===== src/rtl/gate_input_sequencer.sv =====
`default_nettype none
// ============================================================================
//  Module      : gate_input_sequencer
//  Description : Debounces two slide switches and two push buttons and drives
//                the a/b operands of a two-input gate block, either from the
//                switches (MANUAL) or by walking 00,01,10,11 in free-run
//                (AUTO_RUN) or single-step (AUTO_HOLD) mode.
//                Optional macro INPUT_SYNC_EN inserts a two-flop synchronizer
//                in front of each debouncer (+2 cycles of input latency).
//  Revision    : 1.0 - initial release
// ============================================================================
module gate_input_sequencer #(
  parameter int DEBOUNCE_CYCLES = 1000000,
  parameter int AUTO_PERIOD     = 100000000,
  parameter int CNT_W           = 27
) (
  input  logic       clk,
  input  logic       rst,
  input  logic       sw_a,
  input  logic       sw_b,
  input  logic       btn_step,
  input  logic       btn_mode,
  output logic       a,
  output logic       b,
  output logic [1:0] mode,
  output logic       new_vec
);

  localparam logic [1:0] S_MANUAL    = 2'b00;
  localparam logic [1:0] S_AUTO_RUN  = 2'b01;
  localparam logic [1:0] S_AUTO_HOLD = 2'b10;

  localparam logic [CNT_W-1:0] c_DB_LAST  = CNT_W'(DEBOUNCE_CYCLES - 1);
  localparam logic [CNT_W-1:0] c_TMR_LAST = CNT_W'(AUTO_PERIOD - 1);

  // Bit order of the packed input bundle: [3]=sw_a [2]=sw_b [1]=btn_step [0]=btn_mode
  logic [3:0] w_raw;
  logic [3:0] w_db_in;
  logic [3:0] w_db;
  assign w_raw = {sw_a, sw_b, btn_step, btn_mode};

`ifdef INPUT_SYNC_EN
  logic [3:0] r_sync1;
  logic [3:0] r_sync2;

  // Two-flop synchronizer on every raw input before debouncing
  always_ff @(posedge clk) begin
    if (rst) begin
      r_sync1 <= '0;
      r_sync2 <= '0;
    end else begin
      r_sync1 <= w_raw;
      r_sync2 <= r_sync1;
    end
  end

  assign w_db_in = r_sync2;
`else
  assign w_db_in = w_raw;
`endif

  genvar gi;
  generate
    for (gi = 0; gi < 4; gi++) begin : g_db
      logic             r_bit;
      logic [CNT_W-1:0] r_cnt;

      // Accept the input only after it has differed from the held value for
      // DEBOUNCE_CYCLES consecutive cycles; any agreeing cycle restarts the count
      always_ff @(posedge clk) begin
        if (rst) begin
          r_bit <= 1'b0;
          r_cnt <= '0;
        end else if (w_db_in[gi] == r_bit) begin
          r_cnt <= '0;
        end else if (r_cnt == c_DB_LAST) begin
          r_bit <= w_db_in[gi];
          r_cnt <= '0;
        end else begin
          r_cnt <= r_cnt + 1'b1;
        end
      end

      assign w_db[gi] = r_bit;
    end
  endgenerate

  logic [3:0] r_db_d;
  logic       w_step_p;
  logic       w_mode_p;

  // Previous debounced values for rising-edge detection of the buttons
  always_ff @(posedge clk) begin
    if (rst) begin
      r_db_d <= '0;
    end else begin
      r_db_d <= w_db;
    end
  end

  assign w_step_p = w_db[1] & ~r_db_d[1];
  assign w_mode_p = w_db[0] & ~r_db_d[0];

  logic [1:0]       r_mode;
  logic [1:0]       r_vec;
  logic [CNT_W-1:0] r_tmr;
  logic             r_new_vec;
  logic [1:0]       w_mode_nx;
  logic [1:0]       w_vec_nx;
  logic [CNT_W-1:0] w_tmr_nx;

  // Next-state logic; a mode press always takes precedence over a step or a
  // free-run terminal count landing in the same cycle
  always_comb begin
    w_mode_nx = r_mode;
    w_vec_nx  = r_vec;
    w_tmr_nx  = r_tmr;
    case (r_mode)
      S_MANUAL: begin
        if (w_mode_p) begin
          w_mode_nx = S_AUTO_RUN;
          w_vec_nx  = 2'b00;
          w_tmr_nx  = '0;
        end else begin
          w_vec_nx = {w_db[3], w_db[2]};
        end
      end
      S_AUTO_RUN: begin
        if (w_mode_p) begin
          w_mode_nx = S_AUTO_HOLD;
        end else if (r_tmr == c_TMR_LAST) begin
          w_tmr_nx = '0;
          w_vec_nx = r_vec + 2'd1;
        end else begin
          w_tmr_nx = r_tmr + 1'b1;
        end
      end
      S_AUTO_HOLD: begin
        if (w_mode_p) begin
          w_mode_nx = S_MANUAL;
        end else if (w_step_p) begin
          w_vec_nx = r_vec + 2'd1;
        end
      end
      default: begin
        w_mode_nx = S_MANUAL;
        w_vec_nx  = 2'b00;
        w_tmr_nx  = '0;
      end
    endcase
  end

  // State, operand and change-flag registers
  always_ff @(posedge clk) begin
    if (rst) begin
      r_mode    <= S_MANUAL;
      r_vec     <= 2'b00;
      r_tmr     <= '0;
      r_new_vec <= 1'b0;
    end else begin
      r_mode    <= w_mode_nx;
      r_vec     <= w_vec_nx;
      r_tmr     <= w_tmr_nx;
      r_new_vec <= (w_vec_nx != r_vec);
    end
  end

  assign a       = r_vec[1];
  assign b       = r_vec[0];
  assign mode    = r_mode;
  assign new_vec = r_new_vec;

endmodule
`default_nettype wire


===== config.mk =====
export PLATFORM = ihp-sg13g2
export DESIGN_NAME = gate_input_sequencer
export DESIGN_NICKNAME = d
export VERILOG_FILES = /design/src/rtl/gate_input_sequencer.sv
export SDC_FILE = /design/constraint.sdc
export NUM_CORES = 1
export LEC_CHECK = 0
export BUFFER_PORTS_ARGS = -buffer_cell sg13g2_buf_4
export CAP_MARGIN = 20
export CORE_ASPECT_RATIO = 0.75
export CORE_UTILIZATION = 26
export DETAILED_ROUTE_END_ITERATION = 12
export PLACE_DENSITY = 0.46
export SYNTH_ARGS = -nofsm -noshare
export SYNTH_HDL_FRONTEND = slang
export SYNTH_SLANG_ARGS = --single-unit

===== constraint.sdc =====
create_clock -name clk -period 2.05 [get_ports clk]
set_input_delay 0 -clock clk [delete_from_list [all_inputs] [get_ports clk]]
set_output_delay 0 -clock clk [all_outputs]
set_load 0.02 [all_outputs]

==> results of run 1 <==
power by group through the flow:
stage | Combinational (W) | Sequential [W] | Clock (W)
after CTS | 0.0000893 | 0.00387 | 0.00344
final | 0.0000894 | 0.00387 | 0.00337
after global placement | 0.0000834 | 0.00390 | 0
after detailed placement | 0.0000828 | 0.00390 | 0
after global routing | 0.000106 | 0.00387 | 0.00360
after floorplan | 0.0000616 | 0.00390 | 0
per-layer routing:
| metal | vias to the layer above | wire [um] | part of all wire |
|---|---|---|---|
| Metal4 | 0 | 137 | 0.0066 |
| Metal2 | 2411 | 9900 | 0.48 |
| Metal1 | 3120 | - | - |
| Metal3 | 29 | 10700 | 0.52 |
| Metal5 | - | 0 | 0 |
what timing repair did:
| action | in CTS | in global routing |
|---|---|---|
| hold buffers | 6 | 0 |
| hold endpoints to repair | 14 | 0 |
| gates resized for setup | 0 | 0 |
registers in the layout (all words and copies together) (netlist names):
| name | flops |
|---|---|
| r_vec | 2 |
| r_db_d | 2 |
| g_db.r_cnt | 108 |
| r_tmr | 27 |
| new_vec | 1 |
| mode | 2 |
| g_db.r_bit | 4 |
critical path: stages, from the launching register on:
cell and delay, ps:
dfrbpq_1 220, and4_1 230, nand4_1 230, nor4_1 190, buf_1 170, buf_1 170, nand4_1 160, xor2_1 120
nor2_1 50
area by class of cell:
type / count / area, um2
sequential: 146 / 7150
clock inverter: 14 / 76.2
clock buffer: 49 / 1500
multi-input combinational: 596 / 6100
tie: 146 / 1060
fill: 3453 / 35700
timing repair buffer: 48 / 477
inverter: 23 / 125
per-stage QoR:
stage	setup WS, ps	instance area, um2
2_1_floorplan	626	14900
3_3_place_gp	385	14800
3_5_place_dp	392	14800
4_1_cts	379	16500
5_1_grt	159	16500
6_report	385	16500
cells in the final DEF (no fill, tap or decap), drive strengths merged:
master and count:
dfrbpq 146, tiehi 146, nor2 141, buf 91
xor2 74, nand2 60, xnor2 52, nand4 45
nand3 43, inv 37, nor4 25, nor3 24
o21ai 23, and2 22, a21oi 22, and4 19
nor2b 11, nand2b 8, nand3b 6, dlygate4sd3 6
or2 4, and3 4, a22oi 4, or3 3
or4 3, mux2 2, a221oi 1
how the worst max path moves through the flow:
stage	startpoint	to	slack, ps	cells past startpoint
4_1_cts	g_db[3].r_cnt[0]	g_db[3].r_cnt[22]	380	8
3_3_place_gp	g_db[3].r_cnt[0]	g_db[3].r_cnt[22]	380	8
5_1_grt	g_db[3].r_cnt[0]	g_db[3].r_cnt[22]	160	8
6_report	g_db[3].r_cnt[0]	g_db[3].r_cnt[22]	380	8
3_5_place_dp	g_db[3].r_cnt[0]	g_db[3].r_cnt[22]	390	8
2_1_floorplan	g_db[0].r_cnt[1]	g_db[0].r_cnt[26]	630	7
cells by family (layout without fill, tap and decap cells):
family | after synthesis | in the layout
buf+inv | 73 | 134
flops | 146 | 146
simple gates | 418 | 418
compound gates | 50 | 50
xor+xnor | 126 | 126
mux | 2 | 2
other cells | 1 | 146
==> out/qor.txt, run 1 <==
Run status -> complete, but fails checks
Failing checks -> fanout limit
CP required -> 2300 ps
Clock Power Share -> 0.459
Critical Path AT -> 1910 ps
GRT Metal3 Usage -> 0.0790
Fin Setup TNS -> 0 ps
Synth Warn # -> 1
Fmax -> 0.601 GHz
Min Tclk post-route -> 1670 ps
Net switching power -> 0.00111 W
Period utilization -> 0.812
Clock sink total -> 146
Post-synth top area cell -> dfrbpq_1
Vias per cell -> 5.44
Simple-Gate Fraction of Synth Area -> 0.272
Slew Limit Fails -> 0
Logic pwr share -> 0.012
CTS tree -> done
DRT Pass-1 Iters -> 5
Mux cell area share after synthesis -> 0.00263
ANT nets after route -> 0
Vias -> 5560
DRC Markers -> 0
Die X -> 301 um
Synth Flop Type -> dfrbpq_1
Endpoints failing hold -> 0
Compound-Gate Fraction of Synth Area -> 0.0341
Synth Register Bits -> 146
Crit Reg-Reg Endpoint -> g_db[3].r_cnt[22]
Number of buffers created by CTS -> 49
Die area -> 0.0707 mm2
Unrepaired setup endpoints after global routing -> false
Cells after Synth -> 816
Seq pwr share -> 0.528
CTS max path bufs -> 3
Post-synthesis xor/xnor area fraction -> 0.132
Internal power -> 0.00622 W
Largest cells by area after synthesis -> dfrbpq_1 52%, xor2_1 7.8%, nor2_1 7.4%
Final WL -> 20.7 mm
Top cell type's share of synthesized area -> 0.518
Fraction of layout cells with a size suffix above 1 -> 0.0646
PwrDens -> 444 mW/mm2
Initial Util -> 0.265
Worst-path maximum fanout -> 7
Flop-to-flop setup slack -> 380 ps
Clk slew on worst S/H paths -> 30 ps
Cell with the most instances after synthesis -> dfrbpq_1
Placed cell count -> 953
Grt Metal2 use -> 0.0852
Core area -> 0.0522 mm2
Cell Area, Synth -> 0.0138 mm2
First-pass GRT wire length -> 34.6 mm
Net Sw Frac -> 0.151
# rows -> 52
Vias in the first global route -> 5879
Top cells by count, synth -> 146 x dfrbpq_1, 141 x nor2_1, 74 x xor2_1, 60 x nand2_1, 52 x xnor2_1
Largest net degree at the start of global routing -> 17
Setup Skew -> 5.10 ps
LEAKAGE -> 2290 nW
Violation count after the first detailed-route iteration -> 235
Maximum vdd drop -> 6.61 mV
Post-DP HPWL -> 15.1 mm
Hold Crit Class -> in -> reg
Ant. Diodes -> 0
Antenna violations before repair -> 0
Setup CP Type -> reg -> reg
Grt Metal4 use -> 0
Root Buffer -> buf_8
Hold Startpoint -> rst
Tap Cells -> 0
Final Util -> 0.316
CP endpoint kind -> flop
Clock Latency Late Sink -> 370 ps
Hold path depth -> 3
Main combinational cell family by area after synthesis -> simple AND/OR/NAND/NOR gates
Reg2reg start -> g_db[3].r_cnt[0]
Synthesized area per cell -> 16.9 um2
Total global-route track usage -> 0.0411
Slew headroom -> 0.811
Sequential share of the synthesized area -> 0.518
Max-fanout violation count -> 1
Routability-driven placement congestion ratio -> 0.442
Post-CTS Setup Bufs -> 0
Busiest layer in global routing -> Metal2
Startpoint types -> flop
H-tree levels -> 5
Nets -> 1016
Max-cap violations -> 0
Global route overflow -> 0
Total power -> 0.00733 W
Area grow syn2layout -> 19.4%
I/O Buffers -> 10
Top Ports -> 11
Chip Height -> 235 um
R2r worst-path depth -> 8
Slew @ Worst Pin -> 475 ps
WL/cell -> 20.3 um
Worst hold slack -> 178 ps
Final setup violation count -> 0
Hold endpoint -> g_db[2].r_bit
Library cells used by synthesis -> 33
Fin cells -> 1022
Note: power is estimated with default switching activity, not from simulation.
==> run 2: changes to the inputs <==
clock period = 1.6 ns   (was 2.05 ns; I/O delays follow)
==> run 2 against run 1 <==
Against the previous run: the flow still finishes with violations (fanout limit); critical endpoint is now r_tmr[26]; clock skew barely moved; power rose by 28%; first-iteration DRC count fell by 8.1%; clock-buffer cell count did not move; setup slack got worse by 230 ps; utilization rose by 0.50 points; die area did not move; flip-flop and latch count did not move; critical path depth fell by 2; design area rose by 1.6%.
==> out/qor.txt, run 2 (synthesis gave the netlist of run 1 again) <==
Run status -> complete, but fails checks
Failing checks -> fanout limit
Max-fanout violation count -> 1 (unchanged)
Most frequent cells in the layout -> 146 x dfrbpq_1, 146 x tiehi, 141 x nor2_1
CP endpoint kind -> flop
Fmax -> 0.690 GHz (+15%)
ANT nets after route -> 0 (unchanged)
DRC Markers -> 0 (unchanged)
Chip Height -> 235 um (unchanged)
H-tree levels -> 5 (unchanged)
# rows -> 52 (unchanged)
Total global-route track usage -> 0.0409 (-0.000202)
Initial Util -> 0.265 (unchanged)
First-pass GRT wire length -> 34.5 mm (about the same)
Worst-path maximum fanout -> 5 (-2)
Global route overflow -> 0 (unchanged)
Slew @ Worst Pin -> 481 ps (+6.31 ps)
Die area -> 0.0707 mm2 (unchanged)
Max-cap violations -> 0 (unchanged)
CP required -> 1850 ps (-450 ps)
Worst hold slack -> 156 ps (-21.7 ps)
Setup ws final -> 151 ps (-234 ps)
Post-DP HPWL -> 15.1 mm (+0.34%)
Vias per cell -> 5.39 (-0.85%)
Clock Latency Late Sink -> 370 ps (about the same)
Metal3 WL -> 10.8 mm (+1.4%)
Violation count after the first detailed-route iteration -> 216 (-8.1%)
CTS max path bufs -> 3 (unchanged)
Endpoints failing hold -> 0 (unchanged)
Slew headroom -> 0.808 (-0.00252)
Tap Cells -> 0 (unchanged)
Area grow syn2layout -> 21.3%
Final setup violation count -> 0 (unchanged)
Nets -> 1045 (+2.9%)
Critical Path AT -> 1700 ps (-210 ps)
Vias -> 5669 (+2.0%)
Root Buffer -> buf_8
Biggest register -> g_db.r_cnt
Setup CP Type -> reg -> reg
Period utilization -> 0.906 (+0.0933)
CTS tree -> done
LEAKAGE -> 2280 nW (-0.70%)
Antenna violations before repair -> 0 (unchanged)
Number of buffers created by CTS -> 49 (unchanged)
Maximum vdd drop -> 11.8 mV (+79%)
Largest net degree at the start of global routing -> 17 (unchanged)
Unrepaired setup endpoints after global routing -> false
WL Metal4 -> 46 um (-66%)
Routability-driven placement congestion ratio -> 0.442 (-0.11%)
WL/cell -> 19.7 um (-2.6%)
Final Util -> 0.321 (+0.00501)
Ant. Diodes -> 0 (unchanged)
Fraction of layout cells with a size suffix above 1 -> 0.0780 (+0.0134)
WL Metal2 -> 9.87 mm (-0.32%)
Min Tclk post-route -> 1450 ps (-216 ps)
FILL cells -> 3454 (+0.029%)
Clock sink total -> 146 (unchanged)
Top Ports -> 11 (unchanged)
Clk slew on worst S/H paths -> 30 ps (about the same)
Largest register FFs -> 108 (unchanged)
Largest regs -> g_db.r_cnt: 108 flops, r_tmr: 27 flops, g_db.r_bit: 4 flops
Place WS -> 102 ps (-290 ps)
Vias in the first global route -> 5949 (+1.2%)
Die X -> 301 um (unchanged)
DRT Pass-1 Iters -> 4 (-1)
Setup Skew -> 5.26 ps (+0.162 ps)
Fin Setup TNS -> 0 ps (unchanged)
I/O Buffers -> 10 (unchanged)
PwrDens -> 560 mW/mm2 (+26%)
Core area -> 0.0522 mm2 (unchanged)
Slew Limit Fails -> 0 (unchanged)
Hold Crit Class -> in -> reg
Final WL -> 20.7 mm (+0.13%)
Startpoint types -> flop
-- run 2: cell count changes in the layout (fill, tap and decap cells not counted) --
cell	delta
nand2b_2	+2
buf_2	+10
nor3_2	+1
nor4_2	+2
dlygate4sd3_1	-1
nand2b_1	-2
or3_1	-1
nor4_1	-2
nor3_1	-1
or3_2	+1
buf_1	+20
-- run 2: per-stage QoR --
stage	cell area [um2]	instances	power (W)
3_3_place_gp	15000	979	0.00511
4_1_cts	16700	1047	0.00950
2_1_floorplan	14900	961	0.00508
5_1_grt	16800	1051	0.00970
6_report	16800	1051	0.00938
3_5_place_dp	15000	979	0.00511
-- run 2: routing by layer --
layer / GRT usage / share of wire / vias up
Metal1: - / - / 3184
Metal2: 0.0832 / 0.48 / 2473
Metal3: 0.0799 / 0.52 / 12
Metal4: 0 / 0.0022 / 0
Metal5: 0 / 0 / -
-- run 2: worst paths after layout --
path               startpoint                to  slack, ps  cells past startpoint
max reg2reg          r_tmr[5]         r_tmr[26]        150                      6
max                  r_tmr[5]         r_tmr[26]        150                      6
min                       rst         r_db_d[0]        160                      3
min reg2reg  g_db[2].r_cnt[0]  g_db[2].r_cnt[0]        310                      1
-- run 2: worst max-delay path, cell delays in order, from the launching register on --
cell,delay [ps]
dfrbpq_1,230
and4_1,220
nand4_1,250
nor3_2,220
nand4_1,210
xor2_1,140
nor2_1,60
-- run 2: layout make-up --
class                   instances  area (um2)  area share
flip-flops and latches        146        7150       0.427
clock inverters                14        76.2     0.00455
inverters                      23         125     0.00747
repair buffers                 77         697      0.0416
clock buffers                  49        1500      0.0898
tie cells                     146        1060      0.0632
multi-input cells             596        6140       0.366
-- run 2: what timing repair did --
item,4_1_cts,5_1_grt
setup endpoints to repair,0,59
endpoints found under the hold margin,17,0
hold buffers,5,0
resized for setup,0,8
setup buffers,0,4
-- run 2: power breakdown --
part           switching (W)  internal (W)  total (W)
registers         0.00000674       0.00496    0.00496
logic              0.0000855     0.0000314   0.000117
clock network        0.00131       0.00299    0.00430
==> run 3: changes to the inputs <==
REMOVE_ABC_BUFFERS = 1   (was default)
==> run 3 against run 2 <==
Against the previous run: the run still ends with fanout limit unresolved; design area increased by 0.31%; critical path type unchanged; sequential share of layout area decreased by 0.13 points; global-route usage about the same; setup slack got worse by 58 ps; routed wire length increased by 0.86%.
==> out/qor.txt, run 3 (synthesis gave the netlist of run 1 again) <==
Die X -> 301 um (unchanged)
Metal3 WL -> 10.7 mm (-0.95%)
Startpoint types -> flop
# rows -> 52 (unchanged)
Worst-path maximum fanout -> 5 (unchanged)
Maximum vdd drop -> 15.1 mV (+28%)
Initial Util -> 0.265 (unchanged)
CTS tree -> done
Routability-driven placement congestion ratio -> 0.442 (+0.18%)
Vias per cell -> 5.35 (-0.73%)
Slowest-stage cell, CP -> dlygate4sd3_1
I/O Buffers -> 10 (unchanged)
Vias in the first global route -> 6074 (+2.1%)
CP bufs+invs -> 2 (+2)
Top Ports -> 11 (unchanged)
Fraction of layout cells with a size suffix above 1 -> 0.0771 (-0.000878)
WL Metal4 -> 64 um (+39%)
Total power -> 0.00942 W (+0.37%)
Slew @ Worst Pin -> 404 ps (-77.2 ps)
Run status -> complete, but fails checks
Slew headroom -> 0.839 (+0.0308)
Violation count after the first detailed-route iteration -> 177 (-18%)
CTS max path bufs -> 3 (unchanged)
Largest net degree at the start of global routing -> 17 (unchanged)
Fin Setup TNS -> 0 ps (unchanged)
Most used cell, CP -> nand4_1
Largest register FFs -> 108 (unchanged)
Total global-route track usage -> 0.0414 (+0.000499)
LEAKAGE -> 2270 nW (-0.15%)
Placed cell count -> 974 (-0.51%)
Fin cells -> 1050 (-0.095%)
Ant. Diodes -> 0 (unchanged)
Number of buffers created by CTS -> 49 (unchanged)
CP endpoint kind -> flop
Crit-path leading delay family -> simple AND/OR/NAND/NOR gates
Post-DP HPWL -> 15.1 mm (+0.14%)
Period utilization -> 0.942 (+0.0362)
Die area -> 0.0707 mm2 (unchanged)
Max-cap violations -> 0 (unchanged)
CP required -> 1850 ps (about the same)
H-tree levels -> 5 (unchanged)
Setup Skew -> 5.11 ps (-0.148 ps)
Biggest register -> g_db.r_cnt
Clock Latency Late Sink -> 370 ps (about the same)
Largest regs -> g_db.r_cnt: 108 flops, r_tmr: 27 flops, g_db.r_bit: 4 flops
WL/cell -> 19.9 um (+0.95%)
Unrepaired setup endpoints after global routing -> true
CP Depth -> 8 (+2)
WL Metal2 -> 10.1 mm (+2.7%)
Fmax -> 0.664 GHz (-3.8%)
Antenna violations before repair -> 0 (unchanged)
Slew Limit Fails -> 0 (unchanged)
Chip Height -> 235 um (unchanged)
Final Util -> 0.322 (+0.00101)
Most frequent cells in the layout -> 146 x dfrbpq_1, 146 x tiehi, 141 x nor2_1
Critical Path AT -> 1760 ps (+60 ps)
Tap Cells -> 0 (unchanged)
Global route overflow -> 0 (unchanged)
Clock sink total -> 146 (unchanged)
DRT Pass-1 Iters -> 4 (unchanged)
Critical-path cell list -> nand4_1 -> nor4_2 -> nand4_1 -> buf_2 -> nor2_1 -> nand2_1 -> a21oi_1 -> dlygate4sd3_1
Area grow syn2layout -> 21.7%
DRC Markers -> 0 (unchanged)
Min Tclk post-route -> 1510 ps (+57.9 ps)
Endpoints failing hold -> 0 (unchanged)
Max incr delay on CP -> 380 ps (+130 ps)
First-pass GRT wire length -> 35.3 mm (+2.1%)
Final setup violation count -> 0 (unchanged)
Hold path depth -> 4 (+1)
Vias -> 5622 (-0.83%)
ANT nets after route -> 0 (unchanged)
Hold Crit Class -> in -> reg
Failing checks -> fanout limit
R2r worst-path depth -> 8 (+2)
Clk slew on worst S/H paths -> 30 ps (about the same)
Worst hold slack -> 195 ps (+39.2 ps)
Root Buffer -> buf_8
Final WL -> 20.9 mm (+0.86%)
Max-fanout violation count -> 1 (unchanged)
Core area -> 0.0522 mm2 (unchanged)
Nets -> 1044 (-0.096%)
Setup CP Type -> reg -> reg
PwrDens -> 560 mW/mm2 (about the same)
==> run 3: final timing paths <==
kind / startpoint / endpoint / slack, ps
worst min register to register: g_db[1].r_cnt[0] / g_db[1].r_cnt[0] / 300
worst min-delay path: sw_b / g_db[2].r_bit / 200
worst max register to register: g_db[0].r_cnt[16] / g_db[0].r_bit / 90
worst max-delay path: g_db[0].r_cnt[16] / g_db[0].r_bit / 90
==> run 3: repair_timing <==
item	4_1_cts	5_1_grt
gates resized for setup	0	3
endpoints found under the hold margin	14	0
setup buffers	0	6
endpoints found under the setup margin	0	28
hold buffers	7	0
==> run 3: power breakdown <==
group,internal [W],switching [W],total [W]
clock,0.00299,0.00134,0.00433
combinational,0.0000372,0.0000867,0.000124
sequential,0.00496,0.00000679,0.00496
total,0.00798,0.00143,0.00942
==> run 3: metal layers <==
| metal | global-route usage | vias to the layer above | share of wire |
|---|---|---|---|
| Metal1 | - | 3184 | - |
| Metal2 | 0.0849 | 2414 | 0.48 |
| Metal3 | 0.0803 | 24 | 0.51 |
| Metal4 | 0 | 0 | 0.0031 |
| Metal5 | 0 | - | 0 |
==> run 3: worst register-to-register path: cells and delay by family, from the launching register on <==
family | cells | stage delay [ps]
flip-flops | 1 | 220
AND/OR/NAND/NOR | 5 | 590
AO/OA/AOI/OAI | 1 | 70
buffers and inverters | 2 | 500
==> run 3: final cells by class <==
| type | instances | area, um2 |
|---|---|---|
| Fill cell | 3464 | 35400 |
| Sequential cell | 146 | 7150 |
| Multi-Input combinational cell | 596 | 6120 |
| Clock buffer | 49 | 1500 |
| Tie cell | 146 | 1060 |
| Timing Repair Buffer | 76 | 769 |
| Inverter | 23 | 125 |
| Clock inverter | 14 | 76.2 |
==> run 3: through the flow <==
step | cell area [um2] | setup slack, ps
final | 16800 | 93.1
after global routing | 16800 | -37.7
after CTS | 16700 | 22.1
after detailed placement | 15000 | 103
after global placement | 15000 | 109
after floorplan | 14400 | -52.2
